<file path="src/rtl/fp32_pkg.sv">
// Shared binary32 field widths, constants and operand types for the
// pipelined adder and its helper blocks.
package fp32_pkg;

    localparam int unsigned EXP_W   = 8;
    localparam int unsigned MAN_W   = 23;
    localparam int unsigned BIAS    = 127;
    localparam int unsigned SIG_W   = MAN_W + 1;   // significand with hidden bit
    localparam int unsigned EXT_W   = SIG_W + 3;   // plus guard/round/sticky
    localparam int unsigned EXPN_W  = EXP_W + 2;   // signed exponent headroom
    localparam int unsigned LZ_W    = 5;
    localparam int unsigned EXP_INF = 2 * BIAS + 1;

    localparam logic [31:0] QNAN    = 32'h7FC00000;
    localparam logic [31:0] POS_INF = 32'h7F800000;

    typedef struct packed {
        logic             sign;
        logic [EXP_W-1:0] exp;
        logic [MAN_W-1:0] man;
    } fp32_t;

    typedef struct packed {
        logic             sign;
        logic [EXP_W-1:0] exp;
        logic [SIG_W-1:0] sig;
        logic             is_zero;
        logic             is_inf;
        logic             is_nan;
    } fp_unp_t;

    // Subnormals collapse to signed zero with an all-zero significand.
    function automatic fp_unp_t fp_unpack(input fp32_t f);
        fp_unp_t u;
        u.sign    = f.sign;
        u.is_zero = (f.exp == '0);
        u.is_inf  = (f.exp == '1) && (f.man == '0);
        u.is_nan  = (f.exp == '1) && (f.man != '0);
        u.exp     = f.exp;
        u.sig     = u.is_zero ? '0 : {1'b1, f.man};
        return u;
    endfunction

endpackage

</file>
<file path="src/rtl/fp_lzc.sv">
// Leading-zero counter over the extended significand; all-zero input
// reports the full width.
module fp_lzc
    import fp32_pkg::*;
(
    input  logic [EXT_W-1:0] value,
    output logic [LZ_W-1:0]  count_c
);

    always_comb begin
        count_c = LZ_W'(EXT_W);
        for (int i = 0; i < int'(EXT_W); i++) begin
            if (value[i]) begin
                count_c = LZ_W'(int'(EXT_W) - 1 - i);
            end
        end
    end

endmodule

</file>
<file path="src/rtl/fp32_add_pipe.sv">
// Pipelined binary32 adder: input capture, then align / add-normalize /
// round-pack stages; one pair per clock, result three edges after capture.
module fp32_add_pipe
    import fp32_pkg::*;
(
    input  logic        clk,
    input  logic        rst,
    input  logic [31:0] A1,
    input  logic [31:0] B1,
    output logic [31:0] Result
);

    logic [31:0] a_q, b_q;

    always_ff @(posedge clk or posedge rst) begin
        if (rst) begin
            a_q <= '0;
            b_q <= '0;
        end else begin
            a_q <= A1;
            b_q <= B1;
        end
    end

    // S1: classify, order by magnitude, align the smaller operand
    fp_unp_t          ua, ub;
    logic             a_ge;
    logic             x_sign, y_sign;
    logic [EXP_W-1:0] x_exp, y_exp, shamt;
    logic [SIG_W-1:0] x_sig, y_sig;
    logic [EXT_W-1:0] y_ext, y_mask, y_al;
    logic             sp_c;
    logic [31:0]      sp_val_c;

    always_comb begin
        ua       = fp_unpack(fp32_t'(a_q));
        ub       = fp_unpack(fp32_t'(b_q));
        a_ge     = {ua.exp, ua.sig} >= {ub.exp, ub.sig};
        x_sign   = a_ge ? ua.sign : ub.sign;
        x_exp    = a_ge ? ua.exp  : ub.exp;
        x_sig    = a_ge ? ua.sig  : ub.sig;
        y_sign   = a_ge ? ub.sign : ua.sign;
        y_exp    = a_ge ? ub.exp  : ua.exp;
        y_sig    = a_ge ? ub.sig  : ua.sig;
        shamt    = x_exp - y_exp;
        y_ext    = {y_sig, 3'b000};
        y_mask   = '0;
        y_al     = '0;
        sp_c     = 1'b0;
        sp_val_c = '0;

        if (shamt >= EXP_W'(EXT_W - 1)) begin
            y_al = EXT_W'(|y_sig);
        end else begin
            y_mask = (EXT_W'(1) << shamt) - EXT_W'(1);
            y_al   = (y_ext >> shamt) | EXT_W'(|(y_ext & y_mask));
        end

        if (ua.is_nan || ub.is_nan || (ua.is_inf && ub.is_inf && (ua.sign != ub.sign))) begin
            sp_c     = 1'b1;
            sp_val_c = QNAN;
        end else if (ua.is_inf) begin
            sp_c     = 1'b1;
            sp_val_c = {ua.sign, POS_INF[30:0]};
        end else if (ub.is_inf) begin
            sp_c     = 1'b1;
            sp_val_c = {ub.sign, POS_INF[30:0]};
        end else if (ua.is_zero && ub.is_zero) begin
            // only (-0)+(-0) keeps the negative sign
            sp_c     = 1'b1;
            sp_val_c = {ua.sign & ub.sign, 31'b0};
        end
    end

    logic             s1_special, s1_sign, s1_sub;
    logic [31:0]      s1_spval;
    logic [EXP_W-1:0] s1_exp;
    logic [EXT_W-1:0] s1_sigx, s1_sigy;

    always_ff @(posedge clk or posedge rst) begin
        if (rst) begin
            s1_special <= 1'b0;
            s1_spval   <= '0;
            s1_sign    <= 1'b0;
            s1_sub     <= 1'b0;
            s1_exp     <= '0;
            s1_sigx    <= '0;
            s1_sigy    <= '0;
        end else begin
            s1_special <= sp_c;
            s1_spval   <= sp_val_c;
            s1_sign    <= x_sign;
            s1_sub     <= x_sign ^ y_sign;
            s1_exp     <= x_exp;
            s1_sigx    <= {x_sig, 3'b000};
            s1_sigy    <= y_al;
        end
    end

    // S2: magnitude add/subtract and normalize
    logic [EXT_W:0]          sum_c;
    logic [LZ_W-1:0]         lz_c;
    logic [EXT_W-1:0]        norm_c;
    logic signed [EXPN_W-1:0] exp_base_c, exp_c;

    assign sum_c = s1_sub ? ({1'b0, s1_sigx} - {1'b0, s1_sigy})
                          : ({1'b0, s1_sigx} + {1'b0, s1_sigy});

    fp_lzc u_lzc (
        .value   (sum_c[EXT_W-1:0]),
        .count_c (lz_c)
    );

    always_comb begin
        exp_base_c = $signed(EXPN_W'(s1_exp));
        norm_c     = '0;
        exp_c      = exp_base_c;
        if (sum_c[EXT_W]) begin
            norm_c = {sum_c[EXT_W:2], |sum_c[1:0]};
            exp_c  = exp_base_c + $signed(EXPN_W'(1));
        end else begin
            // a zero sum shifts out entirely, clearing the hidden bit
            norm_c = sum_c[EXT_W-1:0] << lz_c;
            exp_c  = exp_base_c - $signed(EXPN_W'(lz_c));
        end
    end

    logic                     s2_special, s2_sign;
    logic [31:0]              s2_spval;
    logic signed [EXPN_W-1:0] s2_exp;
    logic [EXT_W-1:0]         s2_norm;

    always_ff @(posedge clk or posedge rst) begin
        if (rst) begin
            s2_special <= 1'b0;
            s2_spval   <= '0;
            s2_sign    <= 1'b0;
            s2_exp     <= '0;
            s2_norm    <= '0;
        end else begin
            s2_special <= s1_special;
            s2_spval   <= s1_spval;
            s2_sign    <= s1_sign;
            s2_exp     <= exp_c;
            s2_norm    <= norm_c;
        end
    end

    // S3: round to nearest even; mantissa carry ripples into the exponent
    logic                     rnd_c;
    logic [EXPN_W+MAN_W-1:0]  packed_c;
    logic signed [EXPN_W-1:0] exp_r_c;
    logic [31:0]              res_c;

    always_comb begin
        rnd_c    = s2_norm[2] & (s2_norm[1] | s2_norm[0] | s2_norm[3]);
        packed_c = {s2_exp, s2_norm[EXT_W-2:3]} + (EXPN_W + MAN_W)'(rnd_c);
        exp_r_c  = $signed(packed_c[EXPN_W+MAN_W-1:MAN_W]);
        res_c    = {s2_sign, exp_r_c[EXP_W-1:0], packed_c[MAN_W-1:0]};
        if (s2_special) begin
            res_c = s2_spval;
        end else if (!s2_norm[EXT_W-1]) begin
            res_c = '0;
        end else if (exp_r_c >= $signed(EXPN_W'(EXP_INF))) begin
            res_c = {s2_sign, POS_INF[30:0]};
        end else if (exp_r_c < $signed(EXPN_W'(1))) begin
            res_c = {s2_sign, 31'b0};
        end
    end

    always_ff @(posedge clk or posedge rst) begin
        if (rst) begin
            Result <= '0;
        end else begin
            Result <= res_c;
        end
    end

endmodule

</file>
<file path="config.mk">
export PLATFORM = asap7
export DESIGN_NAME = fp32_add_pipe
export DESIGN_NICKNAME = d
export VERILOG_FILES = /design/src/rtl/fp32_pkg.sv /design/src/rtl/fp_lzc.sv /design/src/rtl/fp32_add_pipe.sv
export SDC_FILE = /design/constraint.sdc
export NUM_CORES = 1
export LEC_CHECK = 0
export BUFFER_PORTS_ARGS = -buffer_cell BUFx2_ASAP7_75t_R
export CORE_MARGIN = 2.5
export CORE_UTILIZATION = 45
export CORNER = TC
export CTS_BUF_LIST = BUFx8_ASAP7_75t_R
export DETAILED_ROUTE_END_ITERATION = 6
export PLACE_DENSITY_LB_ADDON = 0.12
export SETUP_SLACK_MARGIN = 50.0
export SYNTH_ARGS = -nofsm -noshare
export SYNTH_HDL_FRONTEND = slang
export SYNTH_SLANG_ARGS = --single-unit
</file>
<file path="constraint.sdc">
# times in ps, capacitances in fF
create_clock -name clk -period 1270 [get_ports clk]
set_clock_uncertainty 10 [all_clocks]
set_input_delay 63.5 -clock clk [delete_from_list [all_inputs] [get_ports clk]]
set_output_delay 63.5 -clock clk [all_outputs]
set_load 2 [all_outputs]
</file>
==> metrics.cfg, run 1 <==
[logic_synthesis]
synth_cell_types = 44
synthCells = 1914
yosysWarnings = 1
synth_area_sq_um = 255.5
synthSimpleGateAreaFrac_pct = 23.75
synth_comb_area_leader = compound AO/OA/AOI/OAI gates
synth_top_cell_by_area = DFFASRHQNx1
synth-xor-area-share_pct = 5.843
synthTopCellsByArea = DFFASRHQNx1, AO21x1, AND2x2, NAND2x1, BUFx2
synthDominantCellAreaShare_pct = 30.12
avgSynthCellArea_sq_um = 0.1335
synth-compound-area-share_pct = 33.06
synth_fa_ha_area_share_pct = 1.444
synth-seq-cells = 203
yosysSeqAreaShare_pct = 30.12

[clocking]
clk_pin_slew_ps = 15
insertion_delay_ps = 87
cts_buffer_depth = 3
ctsResizeCount = 0
cts_root_buf = BUFx8
cts_inserted_buffers = 25
cts_hold_buf = 194
cts_sinks = 203
htree_levels = 1
cts_tree = done
postCtsSetupRepairBufs = 0

[die]
ios = 98
num_rows = 87
dieHeight_um = 28.83
dieArea_sq_um = 831.1
start_util_pct = 45.78
core_region_area_sq_um = 558.1
fp.dieW_um = 28.83

[power]
combPwrFrac_pct = 56.4
switching_share_pct = 42.08
cellLeakagePower_uw = 0.1992
intPower_uw = 532.6
peakVddDrop_v = 0.0009793
p_total_uw = 920.0
p_sw_uw = 387.1
p_per_area_nw_per_um2 = 3185
p_seq_share_pct = 27.0
power_frac_clock_pct = 16.6

[setup_path]
critical_path_arrival_ps = 1027
path_class = reg2reg
startpoint = b_q[23]
rrSetupSlack_ps = 310
r2r_start = b_q[23]
cp.required_ps = 1337
timing.rr.end = s1_sigy[1]
startpoint_type = register
worst-path-max-fanout = 47
r2r_cells = 16
critPathCaptureType = register

[run]
drv_cap = 0

[grt]
grt_max_degree = 151
track_usage_pct = 9.419
m4_usage_pct = 2.079
grt_pass1_wl_um = 10150
overflow = 0
use_m2_pct = 20.28
m3_usage_pct = 20.73
grt_pass1_vias = 18190
grt_busiest_layer = M3

[drt]
wire_per_inst_um = 2.691
ant_nets = 0
drt_pass1_iterations = 5
wl_um = 6759
vias = 20480
drt_first_iter_violations = 617
via_per_inst = 8.152
drc_errors = 0

[placed_design]
numPortBuffers = 97
placed_cell_area_sq_um = 268.5
gp_congestion = 0.6062
dp_hpwl_um = 5159

[sta]
setup_viol = 0
drv_slew = 0
period_needed_ps = 960.2
hold_viol = 0
rsz0062_at_grt = no
fin_crit_sh_pct = 75.60
fmax_mhz = 1041
slew_headroom_pct = 5.067
setup_tns_ps = 0
tightest_slew_ps = 303.8

[layout]
nFillCells = 2864
final_cell_mix = BUFx2, DFFASRHQNx1, TIEHIx1
insertedDiodeCount = 0
drive_gt1_share_pct = 38.07
layout.nets = 2389
syn_to_final_growth_pct = 13.05
fin_area_sq_um = 288.8
layout_commonest_cell = BUFx2

[hold_path]
hold_path.class = in2async

[outcome]
status = finished clean

-- through the flow --
step	hold WS, ps	util (%)	setup slack, ps	instances
2_1_floorplan	36.63	-	459.3	2116
3_3_place_gp	36.80	48.11	347.8	2274
3_5_place_dp	37.20	48.11	341.1	2274
4_1_cts	12.78	51.75	334.4	2512
5_1_grt	14.04	51.75	297.8	2512
6_report	16.24	51.75	309.8	2512
-- logic make-up after synthesis --
group,count (synthesis)
adder cells (fa/ha/maj),27
other,1
AO/OA/AOI/OAI,676
AND/OR/NAND/NOR,659
flip-flops,203
buffers and inverters,255
XOR/XNOR,93
-- power groups by stage --
stage                     clock (uW)  sequential, uW  combinational (uW)
final                            153             248                 519
after CTS                        156             248                 516
after detailed placement           0             252                 505
after global placement             0             251                 504
after floorplan                    0             237                 450
after global routing             162             251                 540
-- worst max-delay path, stage by stage (launching register included) --
cell	delay (ps)
DFFASRHQNx1	87
AND4x1	125
AOI22x1	68
AO33x2	62
OA21x2	19
OA211x2	42
OR3x1	43
AO21x2	53
AO22x1	37
AND2x2	21
AO22x1	31
XOR2x2	81
AND2x2	75
AO32x1	51
OA211x2	37
OA21x2	27
AO222x2	42
-- final cells by class --
class | count | area [sq um] | area share [%]
clock inverters | 14 | 0.9185 | 0.3180
multi-input cells | 1455 | 163.8 | 56.70
repair buffers | 300 | 22.12 | 7.658
tie cells | 203 | 8.879 | 3.074
flip-flops and latches | 203 | 76.95 | 26.64
clock buffers | 30 | 5.249 | 1.817
inverters | 133 | 5.861 | 2.029
well taps | 174 | 5.074 | 1.757
-- cells in the mapped netlist (all sizes together) --
cell type    n
AND2       128
AND3        92
AND4        43
AND5        11
AO21       177
AO211       24
AO22        37
AO221       39
AO222        8
AO31        19
AO32        32
AO33         1
AOI21       51
AOI211      22
AOI22       21
AOI221       7
BUF        122
DFFASRHQN  203
FA           2
INV        133
MAJ         25
NAND2      126
NAND3        9
NOR2        73
NOR3        10
OA21        76
OA211       73
OA22         9
OA221        1
OA222        3
OA31        12
OA33         7
OAI21       50
OAI22        7
OR2         69
OR3         62
OR4         25
OR5         11
TIEHI        1
XNOR2       55
XOR2        38
-- how the worst max path moves through the flow --
| stage | to | cells after the start |
|---|---|---|
| final | s1_sigy[1] | 16 |
| after detailed placement | s1_sigy[1] | 16 |
| after global routing | s1_sigy[1] | 16 |
| after global placement | s1_sigy[1] | 16 |
| after CTS | s1_sigy[1] | 16 |
| after floorplan | Result[3] | 17 |
-- layer usage --
metal | part of all wire (%) | vias up | wire (um)
M7 | 0 | - | 0
M5 | 3.6 | 0 | 243
M1 | - | 7621 | -
M4 | 8.7 | 158 | 590
M2 | 35 | 11470 | 2398
M3 | 52 | 1233 | 3525
M6 | 0 | 0 | 0
-- registers in the layout (all words and copies together) (netlist names) --
signal	flops
Result	32
a_q	32
b_q	32
s1_exp	8
s1_sign	1
s1_sigx	24
s1_sigy	27
s1_special	1
s1_spval	3
s1_sub	1
s2_exp	10
s2_norm	27
s2_sign	1
s2_special	1
s2_spval	3
Power figures use the tool's default switching activity.
==> run 2: changes to the inputs <==
Clock period 1270 ps to 900 ps, I/O delays scaled along.
==> metrics.cfg, run 2 (same netlist as run 1, synthesis figures left out) <==
[grt]
track_usage_pct = 9.508  ; was 9.419%
overflow = 0  ; unchanged
grt_pass1_vias = 18670  ; was 18190
grt_pass1_wl_um = 10270  ; was 10150 um
grt_max_degree = 140  ; was 151

[setup_path]
critPathCaptureType = register  ; unchanged
cpPeakStageDelay_ps = 91  ; was 125 ps
crit_top_cell = AO21x1
crit_buf_inv = 2  ; was 0
worst-path-max-fanout = 28  ; was 47
startpoint_type = register  ; unchanged
crit_chain = AND4x1, BUFx3, AO21x1, OA222x2, AND3x1, AO221x1, AO21x1, AO211x2, AO21x1, AND3x1, AO22x1, XOR2x2, BUFx3, AND4x1, NAND2x1, AO32x1, OR3x1, OR4x1  ; was AND4x1, AOI22x1, AO33x2, OA21x2, OA211x2, OR3x1, AO21x2, AO22x1, AND2x2, AO22x1, XOR2x2, AND2x2, AO32x1, OA211x2, OA21x2, AO222x2
cp.required_ps = 966  ; was 1337 ps
crit_family = simple AND/OR/NAND/NOR gates  ; was compound AO/OA/AOI/OAI gates
rrSetupSlack_ps = 68  ; was 310 ps
critical_path_arrival_ps = 898  ; was 1027 ps
crit_slowest_cell = AND4x1  ; unchanged
path_class = reg2reg  ; unchanged

[die]
core_region_area_sq_um = 558.1  ; unchanged
dieArea_sq_um = 831.1  ; unchanged
start_util_pct = 45.78  ; unchanged
fp.dieW_um = 28.83  ; unchanged
ios = 98  ; unchanged
dieHeight_um = 28.83  ; unchanged
num_rows = 87  ; unchanged

[layout]
nFillCells = 2889  ; was 2864
layout_commonest_cell = BUFx2  ; unchanged
syn_to_final_growth_pct = 15.75  ; was 13.05%
reg_top3 = Result: 32 flops, a_q: 32 flops, b_q: 32 flops  ; unchanged
insertedDiodeCount = 0  ; unchanged
final_cell_mix = BUFx2, DFFASRHQNx1, TIEHIx1  ; unchanged
drive_gt1_share_pct = 40.30  ; was 38.07%
fin_area_sq_um = 295.7  ; was 288.8 sq um
layout.nets = 2480  ; was 2389
fin_util_pct = 52.99  ; was 51.75%

[clocking]
cts_sinks = 203  ; unchanged
cts_tree = done  ; unchanged
htree_levels = 1  ; unchanged
insertion_delay_ps = 87  ; about the same
cts_buffer_depth = 3  ; unchanged
clk_pin_slew_ps = 15  ; about the same
cts_inserted_buffers = 26  ; was 25
cts_root_buf = BUFx8  ; unchanged

[drt]
drc_errors = 0  ; unchanged
vias = 20830  ; was 20480
drt_pass1_iterations = 4  ; was 5
drt_first_iter_violations = 516  ; was 617
ant_nets = 0  ; unchanged
wl_um = 6820  ; was 6759 um
wire_per_inst_um = 2.622  ; was 2.691 um
via_per_inst = 8.008  ; was 8.152

[sta]
hold_viol = 0  ; unchanged
tightest_slew_ps = 258.4  ; was 303.8 ps
fin_crit_sh_pct = 92.45  ; was 75.60%
setup_viol = 0  ; unchanged
setup_tns_ps = 0  ; unchanged
period_needed_ps = 832.0  ; was 960.2 ps
slew_headroom_pct = 19.25  ; was 5.067%
drv_slew = 0  ; unchanged
rsz0062_at_grt = no  ; unchanged
fmax_mhz = 1202  ; was 1041 MHz

[power]
cellLeakagePower_uw = 0.2078  ; was 0.1992 uW
peakVddDrop_v = 0.001293  ; was 0.0009793 V
p_total_uw = 1303  ; was 920.0 uW
p_per_area_nw_per_um2 = 4406  ; was 3185 nW/um^2

[placed_design]
gp_congestion = 0.6000  ; was 0.6062
placed_cell_area_sq_um = 270.8  ; was 268.5 sq um
dp_hpwl_um = 5201  ; was 5159 um
numPortBuffers = 97  ; unchanged

[run]
drv_cap = 0  ; unchanged

[outcome]
status = finished clean  ; unchanged

[hold_path]
hold_path.class = in2async  ; unchanged

==> run 2: changes by cell type in the layout (fill, tap and decap cells not counted), sizes merged <==
cell | previous run | this run
BUF | 330 | 418
INV | 147 | 148
==> run 2: through the flow <==
| stage | setup WS, ps | std cells | hold WS, ps |
|---|---|---|---|
| finish | 67.99 | 2601 | 5.237 |
| global route | 51.49 | 2601 | 7.620 |
| floorplan | 89.35 | 2116 | 24.62 |
| CTS | 50.15 | 2598 | 5.542 |
| detailed placement | 32.23 | 2297 | 37.38 |
| global placement | 42.86 | 2297 | 37.22 |
==> run 2: area by class of cell <==
type,instances,area [sq um],share of cell area (%)
tie,203,8.879,3.002
tap,174,5.074,1.716
clock buffer,28,4.899,1.656
multi-input combinational,1455,163.9,55.40
sequential,203,76.95,26.02
inverter,133,5.876,1.987
timing repair buffer,390,29.29,9.904
clock inverter,15,0.9185,0.3106
==> run 2: routing by layer <==
layer / wire, um / track usage (%) / up-vias
M6: 0 / 0 / 0
M1: - / - / 7802
M4: 568 / 2.023 / 137
M3: 3664 / 21.74 / 1189
M5: 206 / 1.961 / 0
M2: 2381 / 19.85 / 11700
M7: 0 / 0 / -
==> run 2: worst paths after layout <==
| kind | start | to | depth (start not counted) |
|---|---|---|---|
| max | b_q[24] | s1_sigy[0] | 18 |
| min | rst | a_q[29] | 4 |
| max reg2reg | b_q[24] | s1_sigy[0] | 18 |
| min reg2reg | s1_spval[30] | s2_spval[30] | 1 |
| max in group asynchronous | rst | Result[9] | 5 |
| min in group clk | B1[12] | b_q[12] | 5 |
==> run 2: timing repair <==
item | in CTS | in global routing
resized for setup | 1 | 2
pin swaps | 2 | 2
hold buffers | 258 | 0
endpoints found under the setup margin | 23 | 25
hold endpoints to repair | 128 | 0
setup buffers | 0 | 3
==> run 2: power by group <==
| group | switching [uW] | total [uW] | internal, uW |
|---|---|---|---|
| Clock | 98.7 | 208 | 110 |
| Sequential | 55.2 | 349 | 294 |
| Combinational | 397 | 746 | 348 |
==> run 2: worst reg2reg max path, delay by kind of cell (launching register included) <==
family          cells  stage delay [ps]
simple gates        7              294
buf+inv             2              107
xor+xnor            1               38
compound gates      8              288
flops               1               85
